File: config.mk
export PLATFORM = ihp-sg13g2
export DESIGN_NAME = bit_serial_adder
export DESIGN_NICKNAME = d
export VERILOG_FILES = /design/src/rtl/serial_arith_pkg.sv /design/src/rtl/bit_serial_adder_fa_cell.sv /design/src/rtl/bit_serial_adder.sv
export SDC_FILE = /design/constraint.sdc
export NUM_CORES = 1
export LEC_CHECK = 0
export BUFFER_PORTS_ARGS = -buffer_cell sg13g2_buf_2
export CAP_MARGIN = 20
export CORE_MARGIN = 20
export CORE_UTILIZATION = 36
export CTS_BUF_LIST = sg13g2_buf_8 sg13g2_buf_16
export CTS_CLUSTER_DIAMETER = 150
export CTS_CLUSTER_SIZE = 5
export DETAILED_ROUTE_END_ITERATION = 16
export PLACE_DENSITY = 0.67
export SLEW_MARGIN = 10
export SYNTH_ARGS = -nofsm -noshare
export SYNTH_HDL_FRONTEND = slang
export SYNTH_SLANG_ARGS = --single-unit
File: constraint.sdc
create_clock -name clk -period 1.25 [get_ports clk]
set_clock_uncertainty 0.2 [all_clocks]
set_input_delay 0.125 -clock clk [delete_from_list [all_inputs] [get_ports clk]]
set_output_delay 0.125 -clock clk [all_outputs]
set_load 0.05 [all_outputs]
File: src/rtl/serial_arith_pkg.sv
// Shared definitions for the serial arithmetic blocks: FSM state encoding
// and the default operand width.
package serial_arith_pkg;

  typedef enum logic [1:0] {
    IDLE  = 2'd0,
    SHIFT = 2'd1,
    DONE  = 2'd2
  } state_t;

  localparam int WIDTH_DEFAULT = 8;

endpackage

File: src/rtl/bit_serial_adder_fa_cell.sv
// One-bit full adder: sum bit and carry (majority of the three inputs).
module fa_cell (
  input  logic a,
  input  logic b,
  input  logic c,
  output logic s,
  output logic co
);

  assign s  = a ^ b ^ c;
  assign co = (a & b) | (a & c) | (b & c);

endmodule

File: src/rtl/bit_serial_adder.sv
// LSB-first bit-serial adder: one full-adder cell reused over WIDTH cycles,
// with registered sum/cout/ovf published on entry to DONE.
module bit_serial_adder
  import serial_arith_pkg::*;
#(
  parameter int WIDTH = WIDTH_DEFAULT
) (
  input  logic             clk,
  input  logic             rst_n,
  input  logic             start,
  input  logic [WIDTH-1:0] a,
  input  logic [WIDTH-1:0] b,
  input  logic             cin,
  output logic             busy,
  output logic             done,
  output logic [WIDTH-1:0] sum,
  output logic             cout,
  output logic             ovf
);

  localparam int CW = $clog2(WIDTH);
  localparam logic [CW-1:0] LAST = CW'(WIDTH - 1);

  state_t           state;
  logic [WIDTH-1:0] areg;
  logic [WIDTH-1:0] breg;
  logic [WIDTH-1:0] sreg;
  logic [CW-1:0]    cnt;
  logic             carry;
  logic             fa_s;
  logic             fa_co;

  fa_cell u_fa (
    .a  (areg[0]),
    .b  (breg[0]),
    .c  (carry),
    .s  (fa_s),
    .co (fa_co)
  );

  always_ff @(posedge clk or negedge rst_n) begin
    if (!rst_n) begin
      state <= IDLE;
      areg  <= '0;
      breg  <= '0;
      sreg  <= '0;
      cnt   <= '0;
      carry <= 1'b0;
      busy  <= 1'b0;
      done  <= 1'b0;
      sum   <= '0;
      cout  <= 1'b0;
      ovf   <= 1'b0;
    end else begin
      case (state)
        IDLE: begin
          done <= 1'b0;
          busy <= 1'b0;
          if (start) begin
            areg  <= a;
            breg  <= b;
            carry <= cin;
            cnt   <= '0;
            busy  <= 1'b1;
            state <= SHIFT;
          end
        end
        SHIFT: begin
          areg  <= areg >> 1;
          breg  <= breg >> 1;
          sreg  <= {fa_s, sreg[WIDTH-1:1]};
          carry <= fa_co;
          if (cnt == LAST) begin
            // carry still holds the carry into the MSB on this last bit
            sum   <= {fa_s, sreg[WIDTH-1:1]};
            cout  <= fa_co;
            ovf   <= carry ^ fa_co;
            done  <= 1'b1;
            state <= DONE;
          end else begin
            cnt <= cnt + 1'b1;
          end
        end
        DONE: begin
          done  <= 1'b0;
          busy  <= 1'b0;
          state <= IDLE;
        end
        default: begin
          done  <= 1'b0;
          busy  <= 1'b0;
          state <= IDLE;
        end
      endcase
    end
  end

endmodule
Yosys cells after proc, flatten, opt, wreduce, memory -nomap -nowiden. Cells that the tools add are included.

Bits in registers: 42. Latch bits: 0. Memory bits (writable): 0. Bits in read-only memories: 0. Input port bits: 20. Output and inout port bits: 12. Word-level logic and storage cells: 47. Memories kept: 0.

$add $sub $neg: 1. Multipliers: 0. Divide/modulo/power cells: 0. Order comparisons: 0. Equality and inequality tests: 5. Shift operators: 0. Multiplexer cells: 16. Bitwise operators: 8. Reduce and logical (&&, ||, !) cells: 6.

Operator list (count): one-hot mux 8 bit (2 select lines) (2); two-way mux 8 bit (2); two-way mux 3 bit (2); inequality test 2 bit (second input constant) (3); one-hot mux 3 bit (2 select lines) (1); AND reduction 2 bit (3); two-way mux 1 bit (4); two-way mux 2 bit (2); one-hot mux 1 bit (2 select lines) (2); one-hot mux 2 bit (2 select lines) (1); adder 3 x 1 -> 3 bit (second input constant) (1); AND 1 bit (3); == test 3 bit (second input constant) (1); AND reduction 3 bit (1); bitwise XOR 1 bit (3); == test 2 x 1 -> 1 bit (second input constant) (1); logical NOT 2 bit (1); OR 1 bit (2); nonzero test 2 bit (1).

Logic depth before layout (Yosys ltp).
Depth in word-level cells: 4. Depth in mapped cells: 5. Mapped depth without buffers: 3.

Modules after synthesis. From an unflattened synthesis, not the netlist that was laid out.

Cell total of the unflattened synthesis: 133. Area, all modules: 3372.9 µm².

Modules (own cells, without submodules): bit_serial_adder (times used 1, cells each 128, area each 3320.3 µm², seq. area each 2008.5 µm²); fa_cell (times used 1, cells each 5, area each 52.6 µm², seq. area each 0.0 µm²).

Worst setup path before layout. No wires, ideal clock.

Kind: reg-to-reg. Start: reg state[0]. End: reg cout. Library setup time: 0.123 ns. Data arrival time: 0.748 ns. Data required time: 0.927 ns. Slack: 0.178 ns. Cell stages (with the launch flop): 6. Path buffers: 2. Clock period less this slack: 1.072 ns. Cells stage by stage: dfrbpq_1 > buf_8 > nand4_1 > nor2_2 > buf_8 > mux2_1.

Longest elaborated chain between the ends: 2.

RTL lines: start: declaration (line bit_serial_adder.sv:24) `state_t state;`; start signal: assignment (line bit_serial_adder.sv:43) `state <= IDLE;`; start signal: assignment (line bit_serial_adder.sv:65) `state <= SHIFT;`; start signal: assignment (line bit_serial_adder.sv:79) `state <= DONE;`; == test 2 x 1 -> 1 bit (line bit_serial_adder.sv:55) `case (state)`; AND reduction 2 bit (no source line); end signal: assignment (line bit_serial_adder.sv:76) `cout <= fa_co;`; end: declaration (line bit_serial_adder.sv:17) `output logic cout,`.

Every way passes these cells. A chain may end at the register's enable or synchronous reset.

Final worst setup path.
Start: reg state[1]. End: reg cnt[1].

Longest elaborated chain between the ends: 3. Elaborated cells between the ends (all ways): 7. Those cells by class: eq/ne: 3; mux: 1; reduce/logical: 3.

RTL lines: == test 2 x 1 -> 1 bit / logical NOT 2 bit (equally long branches) (line bit_serial_adder.sv:55); inequality test 2 bit (no source line) / nonzero test 2 bit (equally long branches); AND reduction 3 bit (no source line); end signal: assignment (line bit_serial_adder.sv:81) `cnt <= cnt + 1'b1;`; end: declaration (line bit_serial_adder.sv:28) `logic [CW-1:0] cnt;`.

Parallel ways exist; a longest one is shown, timed or not.

==> metrics.cfg <==
[run_status]
run_status=finished clean

[pwr]
power_frac_seq_pct=50.4
p_clk_share_pct=15.4
p_int_mw=4.29
power.total_mw=5.84
max-vdd-ir-drop_v=0.0125
power_frac_comb_pct=34.1
switching_share_pct=26.6
power-per-cell-area_nw_per_um2=1440
p_leak_nw=321
switchingPower_mw=1.55

[finish]
fin_cells=203
diodes=0
finalNetCount=218
syn_to_final_growth_pct=19.7
nFillCells=512
drive_gt1_share_pct=25.1
final_util_pct=46.3
fin_area_sq_um=4050

[route]
vias=1209
routed_wl_um=5790
drcViolationCount=0
metal3WireLength_um=2540
wl_metal4_um=49
wire_per_inst_um=28.5
drt_first_pass_iters=4
viasPerCell=5.96
drt-metal2-wl_um=3200
drtIter0Drc=49
drtAntennaViolNets=0

[timing]
max_slew.worst_pin.slew_ns=0.234
setup-tns-final_ns=0
max_freq_mhz=835
slew_headroom_pct=90.7
timing.hold.ws_ns=0.0279
layout_setup_ws_ns=0.0522
fin_crit_ns=1.20
setup_viol=0
period_share_pct=95.8
drv_fanout=0
report.final.slew_viol_count=0
rsz0062_at_grt=no
final_hold_viol_count=0

[cts]
cts_tree=built
cts-root-buf=buf_8
cts.clk_slew.worst_paths_ns=0.03
cts_setup_buffers=0
clock_latency_ns=0.17
numCtsBuffers=9
cts_sinks=41
clk_path_buf_depth=2
cts_max_level=3

[synthesis]
synth_cell_types=24
netlist.area_leader.share_pct=59.4
yosys.area_share.simple_pct=7.67
yosysSeqAreaShare_pct=59.4
synth_top_flop_cell=dfrbpq_1
synthMuxAreaShare_pct=24.1
synth_compound_area_share_pct=4.02
synth_top_area_cell=dfrbpq_1
syn_nets=161
synth-seq-cells=41
syn_inst=141
yosysMostFrequentCell=mux2_1
synth.cell_area_sq_um=3380
syn_avg_cell_area_sq_um=24.0
yosysWarnings=1
synth_xor_area_share_pct=0.858
synth_comb_area_leader=multiplexers
synth.area.top_cells=dfrbpq_1 (59%), mux2_1 (24%), buf_8 (2.1%)
synth_common_cells=mux2_1 (45), dfrbpq_1 (41), o21ai_1 (6)

[global_route]
grt_max_degree=9
grt_overflow=0
grt_antenna_before_repair=0
grt_first_pass_wirelength_um=8850
grt_pass1_vias=1286
grt.total_usage_pct=4.38

[floorplan]
die_x_um=137
coreArea_sq_um=8750
nWellTaps=0
rows=24
dieArea_sq_um=18800
start_util_pct=38.7
fp.dieH_um=137
pin_count=32

[placement]
post-dp-hpwl_um=4440
gp_congestion=0.517
placedInstanceArea_sq_um=3750
post-place-ws_ns=0.0184
dp.cells=184
port_buffers=31

[worst_setup_path]
crit_type=reg -> reg
crit_family=buffers and inverters
slowest_delay_ns=0.20
critPathRequiredTime_ns=1.07
arrival_ns=1.02
worst_path_max_delay_cell=a221oi_1
setup.worst_path.end_class=flop
crit_fanout=7
path_cells=buf_2, buf_1, nand2b_1, nand2_1, a221oi_1
cp_num_buf_inv=2
setup.worst_path.start_class=flop

[min_path]
min_path_type=in -> reg

[job]
drv_cap=0

[metal layers]
layer   global-route usage (%)  part of all wire [%]  up-vias
Metal1                       -                     -      647
Metal2                    11.1                    55      551
Metal3                    6.88                    44       11
Metal4                       0                  0.85        0
Metal5                       0                     0        -
[registers in the layout, summed over array words and instances, names as in the netlist, 2 cells and up]
signal,cells
areg,8
breg,8
cnt,3
sreg,7
state,2
sum,8
[repair_timing]
| item | CTS | global route |
|---|---|---|
| hold buffers | 3 | 0 |
| resized for setup | 0 | 1 |
| hold endpoints to repair | 5 | 0 |
| endpoints found under the setup margin | 0 | 1 |
[final timing paths]
path	from	endpoint	slack [ns]	depth (start not counted)
max reg2reg	state[1]$_DFFE_PN0P_	cnt[1]$_DFFE_PN0P_	0.05	5
min reg2reg	done$_DFFE_PN0P_	done$_DFFE_PN0P_	0.09	2
max in group asynchronous	rst_n	sreg[4]$_DFFE_PN0P_	0.17	4
min	b[1]	breg[1]$_DFFE_PN0P_	0.03	3
min in group asynchronous	rst_n	busy$_DFFE_PN0N_	0.33	2
max	state[1]$_DFFE_PN0P_	cnt[1]$_DFFE_PN0P_	0.05	5
[cell usage in the layout (no fill, tap or decap), drive strengths merged]
| cell type | synthesis | layout |
|---|---|---|
| a21oi | 5 | 5 |
| a221oi | 1 | 1 |
| a22oi | 2 | 2 |
| and2 | 1 | 1 |
| and3 | 1 | 1 |
| buf | 6 | 58 |
| dfrbpq | 41 | 41 |
| dlygate4sd3 | 0 | 3 |
| inv | 5 | 12 |
| mux2 | 45 | 45 |
| nand2 | 4 | 4 |
| nand2b | 5 | 5 |
| nand3 | 1 | 1 |
| nand3b | 1 | 1 |
| nand4 | 1 | 1 |
| nor2 | 7 | 7 |
| nor2b | 4 | 4 |
| nor4 | 1 | 1 |
| o21ai | 6 | 6 |
| or2 | 1 | 1 |
| or3 | 1 | 1 |
| xnor2 | 2 | 2 |
[layout make-up]
cell class,instances,area [sq um],share of cell area [%]
sequential,41,2010,49.6
inverter,5,27.2,0.672
multi-input combinational,89,1240,30.6
clock inverter,7,38.1,0.940
timing repair buffer,52,524,12.9
clock buffer,9,212,5.24
[cell families (layout without fill, tap and decap cells)]
kind of cell | count (synthesis) | count (layout)
muxes | 45 | 45
DFF | 41 | 41
and+or+nand+nor | 28 | 28
AOI/OAI and AO/OA | 14 | 14
buffers and inverters | 11 | 73
xor gates and xnor gates | 2 | 2
[power by group through the flow]
| stage | clock, mW | combinational [mW] | sequential (mW) |
|---|---|---|---|
| CTS | 0.908 | 2.02 | 2.95 |
| floorplan | 0 | 1.29 | 3.19 |
| global placement | 0 | 1.94 | 2.93 |
| detailed placement | 0 | 2.00 | 2.96 |
| global route | 0.963 | 2.14 | 3.00 |
| finish | 0.902 | 1.99 | 2.95 |
[worst reg2reg max path: cells and delay by family, from the launching register on]
family / cells / stage delay (ns)
compound gates: 1 / 0.20
buf+inv: 2 / 0.25
flops: 1 / 0.19
simple gates: 2 / 0.20
No activity file was read; power rests on OpenSTA's default activity.
